This design was run with modified .lib files in place of the original ASAP7 PDK's. Gate delays, capacitances and power were changed (see the excerpt below), so these are not the results of the original ASAP7. The PDK's .lef, .gds and wire RC files are unchanged.

<file path="config.mk">
export PLATFORM = asap7
export DESIGN_NAME = cp0_regs_flat
export DESIGN_NICKNAME = d
export VERILOG_FILES = /design/src/rtl/cp0_regs_if.sv /design/src/rtl/cp0_regs.sv /design/src/flat_wrapper.sv
export SDC_FILE = /design/constraint.sdc
export NUM_CORES = 1
export LEC_CHECK = 0
export BUFFER_PORTS_ARGS = -buffer_cell BUFx2_ASAP7_75t_R
export CELL_PAD_IN_SITES_DETAIL_PLACEMENT = 1
export CELL_PAD_IN_SITES_GLOBAL_PLACEMENT = 2
export CORE_ASPECT_RATIO = 0.6
export CORE_MARGIN = 2
export CORE_UTILIZATION = 30
export CORNER = TC
export CTS_CLUSTER_SIZE = 8
export DETAILED_ROUTE_END_ITERATION = 16
export GPL_TIMING_DRIVEN = 0
export HOLD_SLACK_MARGIN = 3.0
export PLACE_DENSITY_LB_ADDON = 0.1
export SLEW_MARGIN = 20
export SYNTH_ARGS = -nofsm -noshare
export SYNTH_HDL_FRONTEND = slang
export SYNTH_SLANG_ARGS = --single-unit
export TC_NLDM_LIB_FILES = /design/modified/asap7sc7p5t_AO_RVT_TT_nldm_211120.lib /design/modified/asap7sc7p5t_INVBUF_RVT_TT_nldm_220122.lib /design/modified/asap7sc7p5t_OA_RVT_TT_nldm_211120.lib /design/modified/asap7sc7p5t_SIMPLE_RVT_TT_nldm_211120.lib /design/modified/asap7sc7p5t_SEQ_RVT_TT_nldm_220123.lib
</file>
<file path="constraint.sdc">
# times in ps, capacitances in fF
create_clock -name clk -period 950 [get_ports clk]
set_clock_uncertainty 15 [all_clocks]
set_input_delay 190 -clock clk [delete_from_list [all_inputs] [get_ports clk]]
set_output_delay 190 -clock clk [all_outputs]
set_load 2 [all_outputs]
</file>
<file path="src/rtl/cp0_regs_if.sv">
// Pipeline-facing bundle of the CP0 register file: mfc0/mtc0 bus, exception commit,
// eret, hardware interrupt lines and the live Status/Cause/EPC/interrupt outputs.
interface cp0_regs_if #(
    parameter int HW_INT_W = 6
);
    logic [HW_INT_W-1:0] hw_int;
    logic [4:0]          rd_addr;
    logic [31:0]         rd_data;
    logic                wr_en;
    logic [4:0]          wr_addr;
    logic [31:0]         wr_data;
    logic                exc_we;
    logic [4:0]          exc_code;
    logic                exc_bd;
    logic [31:0]         exc_epc;
    logic [31:0]         exc_bva;
    logic                eret;
    logic [31:0]         epc;
    logic [31:0]         status;
    logic [31:0]         cause;
    logic [7:0]          intr_vect;

    modport master (
        output hw_int, rd_addr, wr_en, wr_addr, wr_data,
               exc_we, exc_code, exc_bd, exc_epc, exc_bva, eret,
        input  rd_data, epc, status, cause, intr_vect
    );

    modport slave (
        input  hw_int, rd_addr, wr_en, wr_addr, wr_data,
               exc_we, exc_code, exc_bd, exc_epc, exc_bva, eret,
        output rd_data, epc, status, cause, intr_vect
    );
endinterface

</file>
<file path="src/rtl/cp0_regs.sv">
// CP0 register file: BadVAddr, Count/Compare timer, Status, Cause, EPC, with
// exception commit, eret and masked interrupt vector generation.
module cp0_regs #(
    parameter int COUNT_DIV = 2,
    parameter int HW_INT_W  = 6
) (
    input logic         clk,
    input logic         rst,
    cp0_regs_if.slave   bus
);
    localparam int DIV_W = (COUNT_DIV > 1) ? $clog2(COUNT_DIV) : 1;
    localparam logic [DIV_W-1:0] DIV_LAST = DIV_W'(COUNT_DIV - 1);

    localparam logic [4:0] A_BADVADDR = 5'd8;
    localparam logic [4:0] A_COUNT    = 5'd9;
    localparam logic [4:0] A_COMPARE  = 5'd11;
    localparam logic [4:0] A_STATUS   = 5'd12;
    localparam logic [4:0] A_CAUSE    = 5'd13;
    localparam logic [4:0] A_EPC      = 5'd14;

    logic [31:0]         badvaddr_q;
    logic [31:0]         count_q;
    logic [31:0]         compare_q;
    logic [31:0]         epc_q;
    logic [DIV_W-1:0]    div_q;
    logic [7:0]          im_q;
    logic                exl_q;
    logic                ie_q;
    logic                bd_q;
    logic                ti_q;
    logic [4:0]          code_q;
    logic [1:0]          sw_q;
    logic [HW_INT_W-1:0] hw_q;
    logic [5:0]          hw_ip;

    logic        wr_act;
    logic        wr_count;
    logic        wr_compare;
    logic        wr_status;
    logic        tick;
    logic [31:0] count_inc;
    logic [7:0]  ip;
    logic [31:0] status_val;
    logic [31:0] cause_val;

    generate
        if (HW_INT_W >= 6) begin : g_hw_trunc
            assign hw_ip = hw_q[5:0];
        end else begin : g_hw_ext
            assign hw_ip = {{(6 - HW_INT_W){1'b0}}, hw_q};
        end
    endgenerate

    // A committing exception swallows any mtc0 issued in the same cycle.
    assign wr_act     = bus.wr_en & ~bus.exc_we;
    assign wr_count   = wr_act && (bus.wr_addr == A_COUNT);
    assign wr_compare = wr_act && (bus.wr_addr == A_COMPARE);
    assign wr_status  = wr_act && (bus.wr_addr == A_STATUS);
    assign tick       = (div_q == DIV_LAST);
    assign count_inc  = count_q + 32'd1;

    always_ff @(posedge clk or posedge rst) begin
        if (rst) begin
            badvaddr_q <= '0;
            count_q    <= '0;
            compare_q  <= '0;
            epc_q      <= '0;
            div_q      <= '0;
            im_q       <= '0;
            exl_q      <= 1'b0;
            ie_q       <= 1'b0;
            bd_q       <= 1'b0;
            ti_q       <= 1'b0;
            code_q     <= '0;
            sw_q       <= '0;
            hw_q       <= '0;
        end else begin
            hw_q <= bus.hw_int;

            if (wr_count) begin
                count_q <= bus.wr_data;
                div_q   <= '0;
            end else if (tick) begin
                count_q <= count_inc;
                div_q   <= '0;
            end else begin
                div_q <= div_q + DIV_W'(1);
            end

            // Only a real increment landing on Compare raises TI; a Compare write clears it first.
            if (wr_compare) begin
                compare_q <= bus.wr_data;
                ti_q      <= 1'b0;
            end else if (tick && !wr_count && (count_inc == compare_q)) begin
                ti_q <= 1'b1;
            end

            if (wr_status) begin
                im_q <= bus.wr_data[15:8];
                ie_q <= bus.wr_data[0];
            end

            if (bus.exc_we)
                exl_q <= 1'b1;
            else if (bus.eret)
                exl_q <= 1'b0;
            else if (wr_status)
                exl_q <= bus.wr_data[1];

            if (wr_act && (bus.wr_addr == A_CAUSE))
                sw_q <= bus.wr_data[9:8];

            if (bus.exc_we) begin
                epc_q  <= bus.exc_epc;
                bd_q   <= bus.exc_bd;
                code_q <= bus.exc_code;
                if ((bus.exc_code == 5'd4) || (bus.exc_code == 5'd5))
                    badvaddr_q <= bus.exc_bva;
            end else begin
                if (wr_act && (bus.wr_addr == A_EPC))
                    epc_q <= bus.wr_data;
                if (wr_act && (bus.wr_addr == A_BADVADDR))
                    badvaddr_q <= bus.wr_data;
            end
        end
    end

    assign ip         = {hw_ip[5] | ti_q, hw_ip[4:0], sw_q};
    assign status_val = {9'd0, 1'b1, 6'd0, im_q, 6'd0, exl_q, ie_q};
    assign cause_val  = {bd_q, ti_q, 14'd0, ip, 1'b0, code_q, 2'b00};

    always_comb begin
        bus.rd_data = '0;
        case (bus.rd_addr)
            A_BADVADDR: bus.rd_data = badvaddr_q;
            A_COUNT:    bus.rd_data = count_q;
            A_COMPARE:  bus.rd_data = compare_q;
            A_STATUS:   bus.rd_data = status_val;
            A_CAUSE:    bus.rd_data = cause_val;
            A_EPC:      bus.rd_data = epc_q;
            default:    bus.rd_data = '0;
        endcase
    end

    assign bus.epc       = epc_q;
    assign bus.status    = status_val;
    assign bus.cause     = cause_val;
    assign bus.intr_vect = (ie_q && !exl_q) ? (ip & im_q) : 8'h00;
endmodule

</file>
<file path="src/flat_wrapper.sv">
// flat-port wrapper written by rule: the top's interface ports become plain ports
module cp0_regs_flat 
#(
    parameter int COUNT_DIV = 2,
    parameter int HW_INT_W  = 6
)
  (clk, rst, bus_hw_int, bus_rd_addr, bus_wr_en, bus_wr_addr, bus_wr_data, bus_exc_we, bus_exc_code, bus_exc_bd, bus_exc_epc, bus_exc_bva, bus_eret, bus_rd_data, bus_epc, bus_status, bus_cause, bus_intr_vect);
  cp0_regs_if #(.HW_INT_W(HW_INT_W)) bus_i ();
  input logic clk;
  input logic rst;
  input wire logic [$bits(bus_i.hw_int)-1:0] bus_hw_int;
  input wire logic [$bits(bus_i.rd_addr)-1:0] bus_rd_addr;
  input wire logic [$bits(bus_i.wr_en)-1:0] bus_wr_en;
  input wire logic [$bits(bus_i.wr_addr)-1:0] bus_wr_addr;
  input wire logic [$bits(bus_i.wr_data)-1:0] bus_wr_data;
  input wire logic [$bits(bus_i.exc_we)-1:0] bus_exc_we;
  input wire logic [$bits(bus_i.exc_code)-1:0] bus_exc_code;
  input wire logic [$bits(bus_i.exc_bd)-1:0] bus_exc_bd;
  input wire logic [$bits(bus_i.exc_epc)-1:0] bus_exc_epc;
  input wire logic [$bits(bus_i.exc_bva)-1:0] bus_exc_bva;
  input wire logic [$bits(bus_i.eret)-1:0] bus_eret;
  output wire logic [$bits(bus_i.rd_data)-1:0] bus_rd_data;
  output wire logic [$bits(bus_i.epc)-1:0] bus_epc;
  output wire logic [$bits(bus_i.status)-1:0] bus_status;
  output wire logic [$bits(bus_i.cause)-1:0] bus_cause;
  output wire logic [$bits(bus_i.intr_vect)-1:0] bus_intr_vect;
  assign bus_i.hw_int = bus_hw_int;
  assign bus_i.rd_addr = bus_rd_addr;
  assign bus_i.wr_en = bus_wr_en;
  assign bus_i.wr_addr = bus_wr_addr;
  assign bus_i.wr_data = bus_wr_data;
  assign bus_i.exc_we = bus_exc_we;
  assign bus_i.exc_code = bus_exc_code;
  assign bus_i.exc_bd = bus_exc_bd;
  assign bus_i.exc_epc = bus_exc_epc;
  assign bus_i.exc_bva = bus_exc_bva;
  assign bus_i.eret = bus_eret;
  assign bus_rd_data = bus_i.rd_data;
  assign bus_epc = bus_i.epc;
  assign bus_status = bus_i.status;
  assign bus_cause = bus_i.cause;
  assign bus_intr_vect = bus_i.intr_vect;
  cp0_regs #(.COUNT_DIV(COUNT_DIV), .HW_INT_W(HW_INT_W)) u_core (.clk(clk), .rst(rst), .bus(bus_i));
endmodule
</file>
<file path="asap7_excerpts/config.mk">
# From asap7/config.mk (excerpt)
# A value set with ?= is a default, which the design's own settings replace.
export DONT_USE_CELLS          = *x1p*_ASAP7* *xp*_ASAP7*
export DONT_USE_CELLS          += SDF* ICG*
export IO_PLACER_H             ?= M4
export IO_PLACER_V             ?= M5
export PLACE_DENSITY ?= 0.60
export MIN_ROUTING_LAYER       ?= M2
export MIN_CLK_ROUTING_LAYER   ?= M4
export MAX_ROUTING_LAYER       ?= M7
</file>
<file path="asap7_excerpts/tech.lef">
# From asap7/lef/asap7_tech_1x_201209.lef (excerpt)
LAYER M2
  TYPE ROUTING ;
  DIRECTION HORIZONTAL ;
  WIDTH 0.018 ;
  PITCH 0.045 0.036 ;
END M2
LAYER M3
  TYPE ROUTING ;
  DIRECTION VERTICAL ;
  PITCH 0.036 ;
  WIDTH 0.018 ;
END M3
LAYER M4
  TYPE ROUTING ;
  DIRECTION HORIZONTAL ;
  PITCH 0.048 ;
  WIDTH 0.024 ;
END M4
LAYER M5
  TYPE ROUTING ;
  DIRECTION VERTICAL ;
  PITCH 0.048 ;
  WIDTH 0.024 ;
END M5
LAYER M6
  TYPE ROUTING ;
  DIRECTION HORIZONTAL ;
  PITCH 0.064 ;
  WIDTH 0.032 ;
END M6
LAYER M7
  TYPE ROUTING ;
  DIRECTION VERTICAL ;
  PITCH 0.064 ;
  WIDTH 0.032 ;
  TYPE ROUTING ;
  DIRECTION VERTICAL ;
END M7
# From asap7/lef/asap7sc7p5t_28_R_1x_220121a.lef (excerpt)
SITE asap7sc7p5t
  CLASS CORE ;
  SIZE 0.054 BY 0.270 ;
END asap7sc7p5t
</file>
<file path="asap7_excerpts/setRC.tcl">
# From asap7/setRC.tcl (excerpt)
# Resistance in kohm and capacitance in fF, per um of wire. Final timing uses extracted values instead.
set_layer_rc -layer M2 -resistance 4.62311E-02 -capacitance 1.84542E-01
set_layer_rc -layer M3 -resistance 3.63251E-02 -capacitance 1.53955E-01
set_layer_rc -layer M4 -resistance 2.03083E-02 -capacitance 1.89434E-01
set_layer_rc -layer M5 -resistance 1.93005E-02 -capacitance 1.71593E-01
set_layer_rc -layer M6 -resistance 1.18619E-02 -capacitance 1.76146E-01
set_layer_rc -layer M7 -resistance 1.25311E-02 -capacitance 1.47030E-01
set_wire_rc -signal -resistance 3.23151E-02 -capacitance 1.73323E-01
set_wire_rc -clock -resistance 5.13971E-02 -capacitance 1.44549E-01
</file>
<file path="asap7_excerpts/modified/cells.lib">
/* Modified .lib (not the original ASAP7 values) */
/* An excerpt, not the whole library; the values are the modified ones that the flow read. Cells:
   for some kinds of gate, the type with the most total area after synthesis of the first run. It
   also covers part of the worst setup path after synthesis of the first run. Delay tables are given
   for some arcs of that path, cut to the rows and columns near its slews and loads. Where several
   tables fit an arc's edges, the slowest sets its delay; tables that set no delay on this path are
   left out. The other tables are samples, cut to their first index points. All files have the units
   and conditions of the first. Other cells, attributes and tables are omitted. */
/* /design/modified/asap7sc7p5t_AO_RVT_TT_nldm_211120.lib (modified) */
library (asap7sc7p5t_AO_RVT_TT_nldm_211120) {
  delay_model : table_lookup;
  capacitive_load_unit (1,ff);
  leakage_power_unit : "1pW";
  time_unit : "1ps";
  voltage_unit : "1V";
  input_threshold_pct_fall : 50;
  input_threshold_pct_rise : 50;
  nom_voltage : 0.7;
  output_threshold_pct_fall : 50;
  output_threshold_pct_rise : 50;
  slew_lower_threshold_pct_fall : 10;
  slew_lower_threshold_pct_rise : 10;
  slew_upper_threshold_pct_fall : 90;
  slew_upper_threshold_pct_rise : 90;
  lu_table_template (delay_template_7x7_x1) {
    variable_1 : input_net_transition;
    variable_2 : total_output_net_capacitance;
  }
  power_lut_template (power_template_7x7_x1) {
    variable_1 : input_transition_time;
    variable_2 : total_output_net_capacitance;
  }
  cell (AO21x1_ASAP7_75t_R) {
    area : 0.08748;
    leakage_power () {
      value : 166.226;
    }
    pin (Y) {
      direction : output;
      function : "(A1 * A2) + (B)";
      timing () {
        related_pin : "A1";
        timing_sense : positive_unate;
        timing_type : combinational;
        cell_rise (delay_template_7x7_x1) {
          index_1 ("5, 10");
          index_2 ("0.72, 1.44");
          values ( \
            "20.5308, 24.5604", \
            "21.895, 25.9227" \
          );
        }
      }
      internal_power () {
        related_pin : "B";
        when : "(!A1 * !A2)";
        rise_power (power_template_7x7_x1) {
          index_1 ("5, 10");
          index_2 ("0.72, 1.44");
          values ( \
            "0.068729, 0.0714857", \
            "0.0659002, 0.0685012" \
          );
        }
      }
    }
    pin (A1) {
      direction : input;
      capacitance : 0.583826;
    }
    pin (A2) {
      direction : input;
      capacitance : 0.598521;
    }
    pin (B) {
      direction : input;
      capacitance : 0.599274;
    }
  }
}
/* /design/modified/asap7sc7p5t_INVBUF_RVT_TT_nldm_220122.lib (modified) */
library (asap7sc7p5t_INVBUF_RVT_TT_nldm_211120) {
  lu_table_template (delay_template_7x7_x1) {
    variable_1 : input_net_transition;
    variable_2 : total_output_net_capacitance;
  }
  cell (BUFx2_ASAP7_75t_R) {
    area : 0.0729;
    leakage_power () {
      value : 225.103;
    }
    pin (Y) {
      direction : output;
      function : "A";
      timing () {
        related_pin : "A";
        timing_sense : positive_unate;
        timing_type : combinational;
        cell_fall (delay_template_7x7_x1) {
          index_1 ("40, 80, 160");
          index_2 ("5.76, 11.52, 23.04, 46.08");
          values ( \
            "44.1245, 55.2027, 76.6077, 119.32", \
            "54.8349, 66.0327, 87.6232, 130.329", \
            "69.7263, 81.207, 102.773, 145.697" \
          );
        }
      }
    }
    pin (A) {
      direction : input;
      capacitance : 0.673192;
    }
  }
  cell (INVx1_ASAP7_75t_R) {
    area : 0.04374;
    leakage_power () {
      value : 74.1803;
    }
    pin (Y) {
      direction : output;
      function : "!A";
      timing () {
        related_pin : "A";
        timing_sense : negative_unate;
        timing_type : combinational;
        cell_rise (delay_template_7x7_x1) {
          index_1 ("5, 10");
          index_2 ("1.44, 2.88");
          values ( \
            "13.6793, 21.6499", \
            "16.1461, 24.0649" \
          );
        }
      }
    }
    pin (A) {
      direction : input;
      capacitance : 0.855501;
    }
  }
}
/* /design/modified/asap7sc7p5t_OA_RVT_TT_nldm_211120.lib (modified) */
library (asap7sc7p5t_OA_RVT_TT_nldm_211120) {
  lu_table_template (delay_template_7x7_x1) {
    variable_1 : input_net_transition;
    variable_2 : total_output_net_capacitance;
  }
  cell (OA21x2_ASAP7_75t_R) {
    area : 0.10206;
    leakage_power () {
      value : 176.044;
    }
    pin (Y) {
      direction : output;
      function : "(A1 * B) + (A2 * B)";
    }
    pin (A1) {
      direction : input;
      capacitance : 0.787651;
    }
    pin (A2) {
      direction : input;
      capacitance : 0.830545;
    }
    pin (B) {
      direction : input;
      capacitance : 0.813169;
    }
  }
  cell (OA22x2_ASAP7_75t_R) {
    area : 0.1458;
    pin (Y) {
      direction : output;
      function : "(A1 * B1) + (A1 * B2) + (A2 * B1) + (A2 * B2)";
      timing () {
        related_pin : "A2";
        timing_sense : positive_unate;
        timing_type : combinational;
        when : "(!A1 * B1 * !B2)";
        cell_fall (delay_template_7x7_x1) {
          index_1 ("40, 80");
          index_2 ("1.44, 2.88");
          values ( \
            "50.4597, 55.7068", \
            "63.4246, 68.9871" \
          );
        }
      }
    }
    pin (A1) {
      direction : input;
      capacitance : 0.777074;
    }
    pin (A2) {
      direction : input;
      capacitance : 0.831925;
    }
    pin (B1) {
      direction : input;
      capacitance : 0.710216;
    }
    pin (B2) {
      direction : input;
      capacitance : 0.787616;
    }
  }
}
/* /design/modified/asap7sc7p5t_SIMPLE_RVT_TT_nldm_211120.lib (modified) */
library (asap7sc7p5t_SIMPLE_RVT_TT_nldm_211120) {
  lu_table_template (delay_template_7x7_x1) {
    variable_1 : input_net_transition;
    variable_2 : total_output_net_capacitance;
  }
  power_lut_template (power_template_7x7_x1) {
    variable_1 : input_transition_time;
    variable_2 : total_output_net_capacitance;
  }
  cell (AND2x2_ASAP7_75t_R) {
    area : 0.08748;
    leakage_power () {
      value : 199.215;
    }
    pin (Y) {
      direction : output;
      function : "(A * B)";
      timing () {
        related_pin : "B";
        timing_sense : positive_unate;
        timing_type : combinational;
        cell_rise (delay_template_7x7_x1) {
          index_1 ("10, 20, 40, 80");
          index_2 ("1.44, 2.88, 5.76");
          values ( \
            "37.2443, 43.6259, 54.7247", \
            "42.6395, 48.974, 60.1057", \
            "51.6585, 58.1479, 69.4077", \
            "63.5878, 70.1478, 81.4938" \
          );
        }
      }
    }
    pin (A) {
      direction : input;
      capacitance : 0.671823;
    }
    pin (B) {
      direction : input;
      capacitance : 0.731588;
    }
  }
  cell (NAND2x1_ASAP7_75t_R) {
    area : 0.08748;
    leakage_power () {
      value : 144.152;
    }
    pin (Y) {
      direction : output;
      function : "(!A) + (!B)";
      timing () {
        related_pin : "A";
        timing_sense : negative_unate;
        timing_type : combinational;
        cell_rise (delay_template_7x7_x1) {
          index_1 ("10, 20, 40");
          index_2 ("1.44, 2.88, 5.76");
          values ( \
            "25.4587, 35.1392, 54.409", \
            "31.5076, 41.308, 60.5768", \
            "42.5381, 54.0039, 73.4523" \
          );
        }
      }
      timing () {
        related_pin : "B";
        timing_sense : negative_unate;
        timing_type : combinational;
        cell_fall (delay_template_7x7_x1) {
          index_1 ("20, 40, 80");
          index_2 ("0.72, 1.44, 2.88");
          values ( \
            "17.1625, 22.0228, 29.8128", \
            "21.6782, 28.3907, 38.9207", \
            "26.8482, 35.9317, 50.4343" \
          );
        }
      }
      internal_power () {
        related_pin : "B";
        rise_power (power_template_7x7_x1) {
          index_1 ("5, 10, 20");
          index_2 ("0.72, 1.44");
          values ( \
            "0.188078, 0.19556", \
            "0.180679, 0.186541", \
            "0.173359, 0.177819" \
          );
        }
      }
    }
    pin (A) {
      direction : input;
      capacitance : 1.27734;
    }
    pin (B) {
      direction : input;
      capacitance : 1.27753;
    }
  }
  cell (NOR2x1_ASAP7_75t_R) {
    area : 0.08748;
    leakage_power () {
      value : 86.1659;
    }
    pin (Y) {
      direction : output;
      function : "(!A * !B)";
      timing () {
        related_pin : "A";
        timing_sense : negative_unate;
        timing_type : combinational;
        cell_rise (delay_template_7x7_x1) {
          index_1 ("5, 10, 20");
          index_2 ("0.72, 1.44, 2.88");
          values ( \
            "10.2557, 13.356, 19.4637", \
            "11.9173, 15.042, 21.1814", \
            "14.5553, 18.0323, 24.2046" \
          );
        }
      }
    }
    pin (A) {
      direction : input;
      capacitance : 1.24169;
    }
    pin (B) {
      direction : input;
      capacitance : 1.2613;
    }
  }
  cell (OR3x1_ASAP7_75t_R) {
    area : 0.08748;
    leakage_power () {
      value : 167.937;
    }
    pin (Y) {
      direction : output;
      function : "(A) + (B) + (C)";
      timing () {
        related_pin : "C";
        timing_sense : positive_unate;
        timing_type : combinational;
        cell_fall (delay_template_7x7_x1) {
          index_1 ("20, 40");
          index_2 ("2.88, 5.76");
          values ( \
            "65.4946, 82.0712", \
            "71.5552, 88.085" \
          );
        }
      }
    }
    pin (A) {
      direction : input;
      capacitance : 0.822198;
    }
    pin (B) {
      direction : input;
      capacitance : 0.768756;
    }
    pin (C) {
      direction : input;
      capacitance : 0.769154;
    }
  }
  cell (TIEHIx1_ASAP7_75t_R) {
    area : 0.04374;
    leakage_power () {
      value : 0.920675;
    }
    pin (H) {
      direction : output;
      function : "1";
    }
  }
  cell (XNOR2x2_ASAP7_75t_R) {
    area : 0.16038;
    leakage_power () {
      value : 418.67;
    }
    pin (Y) {
      direction : output;
      function : "(A * B) + (!A * !B)";
      timing () {
        related_pin : "A";
        timing_sense : positive_unate;
        timing_type : combinational;
        when : "B";
        cell_rise (delay_template_7x7_x1) {
          index_1 ("5, 10");
          index_2 ("1.44, 2.88, 5.76");
          values ( \
            "25.6957, 30.0322, 37.4794", \
            "27.0505, 31.3865, 38.8352" \
          );
        }
      }
    }
    pin (A) {
      direction : input;
      capacitance : 1.06992;
    }
    pin (B) {
      direction : input;
      capacitance : 1.03438;
    }
  }
}
/* /design/modified/asap7sc7p5t_SEQ_RVT_TT_nldm_220123.lib (modified) */
library (asap7sc7p5t_SEQ_RVT_TT_nldm_220123) {
  lu_table_template (delay_template_7x7) {
    variable_1 : input_net_transition;
    variable_2 : total_output_net_capacitance;
  }
  power_lut_template (passive_power_template_7x1) {
    variable_1 : input_transition_time;
  }
  cell (DFFASRHQNx1_ASAP7_75t_R) {
    area : 0.37908;
    leakage_power () {
      value : 302.983;
    }
    pin (QN) {
      direction : output;
      function : "IQN";
      timing () {
        related_pin : "CLK";
        timing_sense : non_unate;
        timing_type : rising_edge;
        cell_rise (delay_template_7x7) {
          index_1 ("5, 10");
          index_2 ("0.72, 1.44, 2.88");
          values ( \
            "57.4403, 63.2493, 72.8018", \
            "59.372, 65.1791, 74.738" \
          );
        }
      }
    }
    pin (CLK) {
      direction : input;
      capacitance : 0.634172;
      internal_power () {
        when : "(!D * !RESETN * !SETN * !QN)";
        rise_power (passive_power_template_7x1) {
          index_1 ("5, 10");
          values ( \
            "0.301726, 0.298442" \
          );
        }
      }
    }
    pin (D) {
      direction : input;
      capacitance : 0.7695;
    }
    pin (RESETN) {
      direction : input;
      capacitance : 1.01351;
    }
    pin (SETN) {
      direction : input;
      capacitance : 1.47885;
    }
    ff (IQN,IQNN) {
      clear : "!SETN";
      clocked_on : "CLK";
      next_state : "!D";
      preset : "!RESETN";
    }
  }
}
</file>
(results with the modified .lib)
# ---- Word-level counts from Yosys, hierarchy flattened
# Index checks and enable logic that the tools add are counted.
dict set report word_totals {
  wordCells 69
  regBits 154
  in_bits 123
  output_inout_bits 136
}
dict set report classes {
  n_eq_ne 16
  addsub 2
  reduce_logical 18
  n_mux 16
  bitwise_logic 4
}
# op count
set op_table {}
lappend op_table {{32-bit two-way mux} 7}
lappend op_table {{32-bit one-hot mux with 6 select lines} 1}
lappend op_table {{5-bit by 4-bit == test with 1-bit output (second input constant)} 12}
lappend op_table {{32-bit by 1-bit adder with 32-bit output (second input constant)} 1}
lappend op_table {{32-bit == test} 1}
lappend op_table {{5-bit by 3-bit == test with 1-bit output (second input constant)} 2}
lappend op_table {{1-bit logical AND} 9}
lappend op_table {{8-bit bitwise AND} 1}
lappend op_table {{8-bit two-way mux} 1}
lappend op_table {{2-bit nonzero test} 4}
lappend op_table {{1-bit two-way mux} 7}
lappend op_table {{3-bit nonzero test} 1}
lappend op_table {{1-bit logical NOT} 2}
lappend op_table {{2-bit by 1-bit != test with 1-bit output (second input constant)} 1}
lappend op_table {{2-bit AND reduction} 1}
lappend op_table {{1-bit adder (second input constant)} 1}
lappend op_table {{1-bit bitwise AND} 1}
lappend op_table {{1-bit logical OR} 1}
lappend op_table {{1-bit NOT} 1}
lappend op_table {{1-bit bitwise OR} 1}

# ---- Longest topological paths before layout
# Gate-level depths: netlist of the first run.
dict set report logic_depth {
  ltp_word 8
  ltp_mapped 10
  mapped_depth_nobuf 7
}

# ---- Worst setup path before layout of the first run
# Ideal clock, no wire load.
dict set report synth_path {
  path_type {input to output}
  from {input port bus_rd_addr[4]}
  to {output port bus_rd_data[15]}
  cell_stages 8
  n_path_buf 2
  setup_slack_ps 182.8
  arrival_ps 562.2
  required_ps 745.0
  path_cell_list {INVx1 > AND2x2 > NAND2x1 > OR3x1 > BUFx2 > BUFx2 > OA22x2 > NAND2x1}
}
dict set report synth_between {
  elab_chain_cells 2
  elab_cells_between_ends 7
  classes_between {eq/ne: 6; mux: 1}
}
# element line
set synth_lines {}
lappend synth_lines {{start: declaration} flat_wrapper.sv:12} ;# input wire logic [$bits(bus_i.rd_addr)-1:0] bus_rd_addr;
lappend synth_lines {{5-bit by 4-bit == test with 1-bit output} cp0_regs.sv:134} ;# case (bus.rd_addr)
lappend synth_lines {{32-bit one-hot mux with 6 select lines (*)} cp0_regs.sv:134}
lappend synth_lines {{end: declaration} flat_wrapper.sv:22} ;# output wire logic [$bits(bus_i.rd_data)-1:0] bus_rd_data;
# Every way passes the cells marked *; elsewhere a longest branch is shown, timed or not.

# ---- Worst setup path after layout of the first run
dict set report layout_path {
  from {input port bus_rd_addr[4]}
  to {output port bus_rd_data[13]}
}
# Same word-level chain as after synthesis.

# ---- The excerpt's cells in the synthesized netlist of the first run
# cell_type count area_um2
set synth_cell_usage {}
lappend synth_cell_usage {DFFASRHQNx1 154 58.378}
lappend synth_cell_usage {AO21x1 132 11.547}
lappend synth_cell_usage {NAND2x1 116 10.148}
lappend synth_cell_usage {BUFx2 123 8.967}
lappend synth_cell_usage {OA21x2 72 7.348}
lappend synth_cell_usage {XNOR2x2 43 6.896}
lappend synth_cell_usage {OA22x2 44 6.415}
lappend synth_cell_usage {AND2x2 51 4.461}
lappend synth_cell_usage {INVx1 96 4.199}
lappend synth_cell_usage {OR3x1 48 4.199}
lappend synth_cell_usage {NOR2x1 42 3.674}
lappend synth_cell_usage {TIEHIx1 1 0.044}
lappend synth_cell_usage {{other types (22)} 198 23.576}
lappend synth_cell_usage {total 1120 149.853}

# ---- Cell delays on the worst setup path before layout of the first run
# Ideal clock, no wire load.
dict set report synth_path_start {
  path_type {input to output}
  input_arrival_ps 190.0
}
# cell_type arc edge_in_out input_slew_ps load_cap_fF arc_delay_ps out_arrival_ps
set synth_arcs {}
lappend synth_arcs {INVx1 {A to Y} {fall to rise} 0.0 2.01 14.4 204.4}
lappend synth_arcs {AND2x2 {B to Y} {rise to rise} 27.0 2.55 50.7 255.1}
lappend synth_arcs {NAND2x1 {B to Y} {rise to fall} 29.8 2.31 30.7 285.8}
lappend synth_arcs {OR3x1 {C to Y} {fall to fall} 37.3 3.84 76.2 362.0}
lappend synth_arcs {BUFx2 {A to Y} {fall to fall} 52.2 9.43 54.5 416.5}
lappend synth_arcs {BUFx2 {A to Y} {fall to fall} 41.5 12.72 57.8 474.3}
lappend synth_arcs {OA22x2 {A2 to Y} {fall to fall} 53.3 1.23 54.0 528.3}
lappend synth_arcs {NAND2x1 {A to Y} {fall to rise} 17.6 2.00 33.9 562.2}
dict set report synth_capture {
  arrival_ps 562.2
  required_ps 745.0
  setup_slack_ps 182.8
}

(results with the modified .lib)
==> reports/results.txt, run 1 <==
Once the floorplan was initialized, standard cells occupied 30.6% of the core. Across every metal layer, demand over resource in global routing totals 9.57%. The width of the chip is 32.9 um. The number of port buffers was 219. The most critical setup path has its startpoint at bus_rd_addr[4].

The logs give 0.604 for the global placer's final weighted congestion and 17 for the number of buffers inserted during clock tree synthesis. The tools report the leakage power total as 206 nW. The path class of the tightest hold or removal check is in2reg.

After detailed placement, the total cell area comes to 180 um^2. In the routed layout, each cell is associated on average with a via count of 7.49. Dividing the detail-routed wire length by the instance count gives 3.32 um. The clock passes through at most 2 buffers. The run gives 0 as the remaining antenna violation count after routing. Count of synthesis-stage warnings from yosys: 1.

The tree is rooted in a BUFx8. The startpoint identified for the worst hold timing path is bus_hw_int[5]. The required time at the worst-slack endpoint came out at 745 ps. The number of instances in the placed design came out at 1,691. CTS sink count: 154. The routed layout has 12,900 vias. Final cell area excluding filler cells: 187 um^2.

The setup TNS after final layout is 0 ps, and the hold buffer count at cts is 0. Among all flip-flop cells after synthesis, the most frequent one is DFFASRHQNx1. The H-tree was split into 4 levels.

The tools report the kind of start point of the critical path as a primary input. The number of antenna cells inserted is 0, and the total die area is 700 um^2. The library cells used most frequently in the layout, excluding fill and tap cells, are BUFx2, TIEHIx1, DFFASRHQNx1, AO21x1, NAND2x1. Y dimension of the die: 21.3 um. On the final layout, the worst hold slack is 64.1 ps. The hold violation count in the final report was 0; the top-level I/O count was 259.

The via count of the first global-routing pass came out at 11,400. After legalization and detailed placement, the total HPWL measured 4440 um. IR analysis of the VDD net gives a maximum drop of 2.09 mV.

Count of fill cells added during filler insertion: 3,101. Setup repair after global routing left no endpoint under its margin. The share of the Yosys chip area taken by registers is 39.0%. The core region is 490 um^2. The first-pass GRT wire length is 7880 um. The netlist uses 34 different library cells.

The share of the clock period used by the worst path was 94.6%. The detailed router finished its first iteration with 354 violations. Final period demand of the worst path: 898 ps. Startpoint of the worst-slack reg-to-reg timing path: u_core.count_q[2].

After clock tree synthesis, the clock-pin slew on the worst setup and hold paths is 19 ps. The cell count after synthesis came out at 1,120. The final worst-path setup slack is 51.8 ps. Of all nets on the critical path, the largest fanout is 10. The number of pins with negative max-slew slack in the final report came out at 0. For this block, the routed nets add up to 5710 um of wire.

Setup violations remaining at the end of the flow were counted as 0. The logs give 693 ps for the worst endpoint data arrival time and 0 for the post-cts repair resize count. In the routed design, unresolved DRC markers number 0. OpenSTA, run right after detailed placement, puts the worst setup slack at 57.4 ps. TritonCTS built the clock tree. The flow ran to the end, and the final reports show no timing, DRC or antenna violations.

The clock network latency to the later pin of the worst-skew pair is 113 ps. After synthesis, the share of flip-flops with an asynchronous set or reset is 100%. A synthesized cell averages 0.134 um^2.

The buffer count from post-CTS setup fixing is 0, and the maximum number of pins on one net before global-route repair is 45. The cell area that synthesis handed to floorplanning was 150 um^2. For the pin with the worst max-slew slack, the measured transition is 217 ps. Cells with a size suffix above 1 make up 43.8% of the layout. Area overhead of the layout relative to synthesis: 24.7%. Registers take 58.4 um^2. The initialized floorplan defines 63 standard-cell rows. Power spread over the standard cell area amounts to 4040 mW/mm^2. The logs give 0 for the total of max-cap violations and 1110 MHz for the peak clock frequency supported by timing. In the final layout, the multi-input gates occupy 77.6 um^2.

Counting flops and latches in the post-synthesis netlist gives 154. For this run the aggregate overflow at the end of global routing stands at 0. The category of the most critical setup path is in2out. After the last flow step, the layout net total stands at 1,675. Measured against its own limit, the worst slew margin works out to 32.2%. The run gives 5 as the total iterations of the first detailed-routing run.

Kind of capture point of the worst setup path: a primary output. Excluding fillers, the count of instances in the completed layout stands at 1,723. The library cell used most frequently in the layout, excluding fill and tap cells, is BUFx2.
layer usage:
metal	part of all wire, %	vias up	global-route usage, %	wire, um
M1	-	4441	-	-
M4	9.6	224	3.62	548
M2	44	7399	24.3	2530
M5	5.4	4	3.32	306
M3	41	845	16.1	2320
M7	0	-	0	0
M6	0	0	0	0
synthesized netlist by cell type, types with 35 or more instances:
cell / n / area share [%]
OR2x2: 35 / 2.0
INVx1: 96 / 2.8
AO21x1: 132 / 7.7
BUFx2: 123 / 6.0
DFFASRHQNx1: 154 / 39
AND2x2: 51 / 3.0
NOR2x1: 42 / 2.5
OA22x2: 44 / 4.3
NAND2x1: 116 / 6.8
OR3x1: 48 / 2.8
XNOR2x2: 43 / 4.6
OA21x2: 72 / 4.9
logic make-up (layout without fill, tap and decap cells):
family	Yosys count	count (layout)	share of synthesized area, %
flip-flops	154	154	39.0
buffers and inverters	224	478	9.19
AND/OR/NAND/NOR	351	351	21.3
other	2	193	0.0584
XOR/XNOR	55	55	5.89
AO/OA/AOI/OAI	334	334	24.6
path summary, 6_finish.rpt:
path	depth (start not counted)	endpoint	slack, ps
worst max-delay path	10	bus_rd_data[13]	52
worst min-delay path	1	u_core.hw_ip[5]	64
worst max register to register	9	u_core.ti_q	238
worst min register to register	2	u_core.badvaddr_q[26]	78
max in group asynchronous	4	u_core.count_q[3]	628
min in group asynchronous	2	u_core.bus.epc[18]	103
worst max-delay path, stage by stage:
cell	delay, ps
BUFx2	16
INVx1	17
AND2x2	51
NAND2x1	39
OR3x1	81
BUFx2	74
BUFx2	80
OAI22x1	43
OR3x1	63
BUFx2	31
state kept, by name, indices dropped and copies added, names as in the netlist, 2 cells and up:
| name | cells |
|---|---|
| u_core.code_q | 5 |
| u_core.sw_q | 2 |
| u_core.im_q | 8 |
| u_core.hw_ip | 6 |
| u_core.badvaddr_q | 32 |
| u_core.bus.epc | 32 |
| u_core.compare_q | 32 |
| u_core.count_q | 32 |
report_power, final:
group / total (mW) / leakage [nW] / internal (mW) / switching (mW)
Sequential: 0.290 / 29.3 / 0.239 / 0.0510
Clock: 0.223 / 16.1 / 0.113 / 0.111
Combinational: 0.240 / 161 / 0.112 / 0.128
Total: 0.754 / 206 / 0.464 / 0.290
through the flow:
stage	power (mW)	utilization, %
global route	0.777	38.2
finish	0.754	38.2
detailed placement	0.534	36.8
CTS	0.756	38.2
global placement	0.533	36.5
floorplan	0.480	-
cell type report:
cell class	count	share of cell area [%]
Clock buffer	25	3.29
Sequential cell	154	31.3
Multi-Input combinational cell	740	41.5
Buffer	128	5.13
Tie cell	193	4.52
Clock inverter	7	0.242
Timing Repair Buffer	222	9.25
Inverter	96	2.30
Tap cell	158	2.47
Power figures use the tool's default switching activity.
==> inputs of run 2 (changes only) <==
==> constraint.sdc (replaced) <==
# times in ps, capacitances in fF
create_clock -name clk -period 950 [get_ports clk]
set_clock_uncertainty 15 [all_clocks]
set_input_delay 47.5 -clock clk [delete_from_list [all_inputs] [get_ports clk]]
set_output_delay 47.5 -clock clk [all_outputs]
set_load 2 [all_outputs]
(results with the modified .lib)
==> run 2 against run 1 <==
Setup slack gained 190 ps. Final area grew 11%. Clock power rose by 3%. Global-route usage up 0.32 points.
==> reports/results.txt, run 2 (synthesis results as in run 1) <==
The final period demand of the worst path is 706 ps (-192 ps), and the peak clock frequency supported by timing is 1420 MHz (+27%). The clock network fraction of total power is 29.3% (-0.3 points). TritonCTS built the clock tree. The logs give 0 (unchanged) for the number of pins with negative max-slew slack in the final report and 4 (unchanged) for the number of levels in the clock H-tree. The worst min-delay path category is in2reg. The run gives 0 (unchanged) as the buffer count from post-CTS setup fixing.

Following the worst setup path forward leads to its endpoint at u_core.ti_q. The count of vias placed by the detailed router is 14,100 (+9.1%). The total of max-cap violations was 0 (unchanged); the placeable core region was 490 um^2 (unchanged). The largest buffer count on any clock path was 2 (unchanged); the CTS clock-pin slew for the worst setup and hold paths was 18 ps (about the same). The number of cells on the worst reg-to-reg path is 9 (unchanged), and the slew at the pin closest to its max-slew limit is 223 ps (+6.34 ps). The overall power was 0.780 mW (+3.4%). The cell at the root of the clock tree was BUFx8.

The routed wire length on M4 is 498 um (-9.1%), and the mean routed wirelength per cell is 2.96 um (-11%). The via count of the first global-routing pass was 12,800 (+11%); the first-iteration detailed-routing DRC count was 313 (-12%). Among the stages of the critical path, the cell type that occurs most often is AND5x1. The share of the clock period used by the worst path is 74.3% (-20 points). The aggregate global routing overflow is 0 (unchanged). The logs give 0.307 mW (+6.1%) for the switching power of the nets and 30.6% (unchanged) for the initial core utilization. The clock network latency to the later pin of the worst-skew pair is 107 ps (-6 ps). Y dimension of the die: 21.3 um (unchanged).

The run finished with clean final reports. The worst-case vdd ir drop is 2.68 mV (+29%). Setup repair after global routing left no endpoint under its margin. The largest individual stage delay along the critical path comes from the cell DFFASRHQNx1.

The internal power contribution was 0.472 mW (+1.7%); the maximum cell stage delay along the critical path was 100 ps (+19 ps). The required time at the worst-slack endpoint was 1015 ps (+270 ps); the top-level I/O count was 259 (unchanged). The relative slew slack is 30.2% (-2.0 points).

The run gives 154 (unchanged) as the CTS sink count. The number of placement rows was 63 (unchanged); the net total in the final layout was 1,936 (+16%). The library cell used most frequently in the layout, excluding fill and tap cells, is BUFx2. The worst setup path is of the reg2reg kind. Traced cell by cell, the critical path runs through OR5x1 > BUFx6f > OR4x1 > BUFx2 > XNOR2x2 > AND5x1 > AND5x1 > AND5x1 > AO31x2.

The number of port buffers came out at 219 (unchanged). The flop-to-flop setup slack was 244 ps (+6 ps). In this run the critical register-to-register path is launched from u_core.count_q[2].

The total iterations of the first detailed-routing run is 4 (-1), and the number of buffers inserted during clock tree synthesis is 17 (unchanged). The total length of routed wires was 5880 um (+3.0%). Wire length on M2: 2650 um (+4.9%).

The critical path depth was 9 (-1). The maximum fanout along the worst path was 10 (unchanged). The number of antenna cells inserted came out at 0 (unchanged). The sum of buffers and inverters on the critical path came out at 2 (-3).

Leakage power total: 237 nW (+15%). STA classifies the critical path startpoint as a flip-flop. The sum of M3 wire segment lengths after detailed routing came out at 2490 um (+7.3%). The end of the worst register-to-register path is u_core.ti_q.

The combinational fraction of design power came out at 33.5% (+1.6 points). In the layout the commonest cells are BUFx2, TIEHIx1, DFFASRHQNx1, AO21x1, NAND2x1. The sum of net half-perimeters after detailed placement was 4470 um (+0.56%). The width of the chip came out at 32.9 um (unchanged).

The first-pass GRT wire length was 8310 um (+5.5%). The count of endpoints failing setup in the final report came out at 0 (unchanged). The areal power density over the cells was 3770 mW/mm^2 (-6.5%). The remaining antenna violation count after routing was 0 (unchanged); the global placer's final weighted congestion was 0.593 (-1.9%). For the final core area utilization, the log shows 42.2% (+4.0 points). The via-per-instance ratio is 7.10 (-5.2%). The worst setup path is captured at a flip-flop.

For the share of total power in sequential cells, the log shows 37.2% (-1.3 points). Maximum number of pins on one net before global-route repair: 27 (-40%). The tools report the hold violation count in the final report as 0 (unchanged). The fraction of layout cells with a size suffix above 1 came out at 51.8% (+8.0 points). The total die area came out at 700 um^2 (unchanged). The run gives 0 (unchanged) as the DRC violations left. The global routing usage summed across all routing layers was 9.89% (+0.32 points); the area overhead of the layout relative to synthesis was 37.8%. For the worst endpoint data arrival time, the log shows 771 ps (+78 ps).

The critical path starts at u_core.count_q[2]. The switching fraction of total power came out at 39.4% (+1.0 points). Kind of cell adding the most delay to the critical path: simple AND/OR/NAND/NOR gates.
[run 2: cell types whose count changed in the layout (fill, tap and decap cells not counted), sizes merged]
cell / change
BUF: +255
INV: +5
CKINVDC: +1
[run 2: worst min path at each step]
stage / to / depth (start not counted) / slack [ps] / startpoint
2_1_floorplan: u_core.hw_ip[0] / 0 / 21 / bus_hw_int[0]
3_3_place_gp: u_core.hw_ip[4] / 1 / 40 / bus_hw_int[4]
3_5_place_dp: u_core.hw_ip[0] / 1 / 40 / bus_hw_int[0]
4_1_cts: u_core.count_q[3] / 4 / 3 / bus_wr_data[3]
5_1_grt: u_core.badvaddr_q[8] / 4 / 3 / bus_wr_data[8]
6_report: u_core.badvaddr_q[8] / 4 / 3 / bus_wr_data[8]
[run 2: layout make-up]
class	count	area, um^2
fillers	3381	283
multi-input cells	740	77.6
flip-flops and latches	154	58.4
repair buffers	483	36.8
plain buffers	128	9.58
tie cells	193	8.44
clock buffers	19	5.50
well taps	158	4.61
inverters	96	4.24
clock inverters	13	1.36
[run 2: per-layer routing]
layer	share of wire [%]	track usage, %
M7	0	0
M4	8.5	3.16
M3	42	17.8
M6	0	0
M5	4.0	2.49
M2	45	25.1
[run 2: tightest hold or removal path, stage by stage]
cell and delay, ps:
BUFx2 17, BUFx2 24, AO21x1 25, AO21x1 25
[run 2: stage by stage]
stage | instance area (um^2) | setup WS (ps) | TNS, ps | cells | hold WS [ps]
after detailed placement | 181 | 255 | 0 | 1695 | 39.7
after global placement | 179 | -190 | -25596 | 1688 | 39.7
after CTS | 206 | 246 | 0 | 1980 | 3.11
final | 207 | 244 | 0 | 1984 | 3.42
after global routing | 207 | 237 | 0 | 1984 | 3.46
after floorplan | 158 | 80.2 | 0 | 1311 | 20.9
[run 2: timing repair]
item                       CTS  global route
setup endpoints to repair    0             0
hold buffers               253             4
gates resized for setup      0             0
hold endpoints to repair   220             5
[run 2: power by group through the flow]
stage          clock network (mW)  logic (mW)  registers (mW)
6_report                    0.229       0.261           0.290
5_1_grt                     0.237       0.274           0.292
4_1_cts                     0.231       0.260           0.289
3_5_place_dp                    0       0.240           0.294
3_3_place_gp                    0       0.236           0.298
2_1_floorplan                   0       0.194           0.289
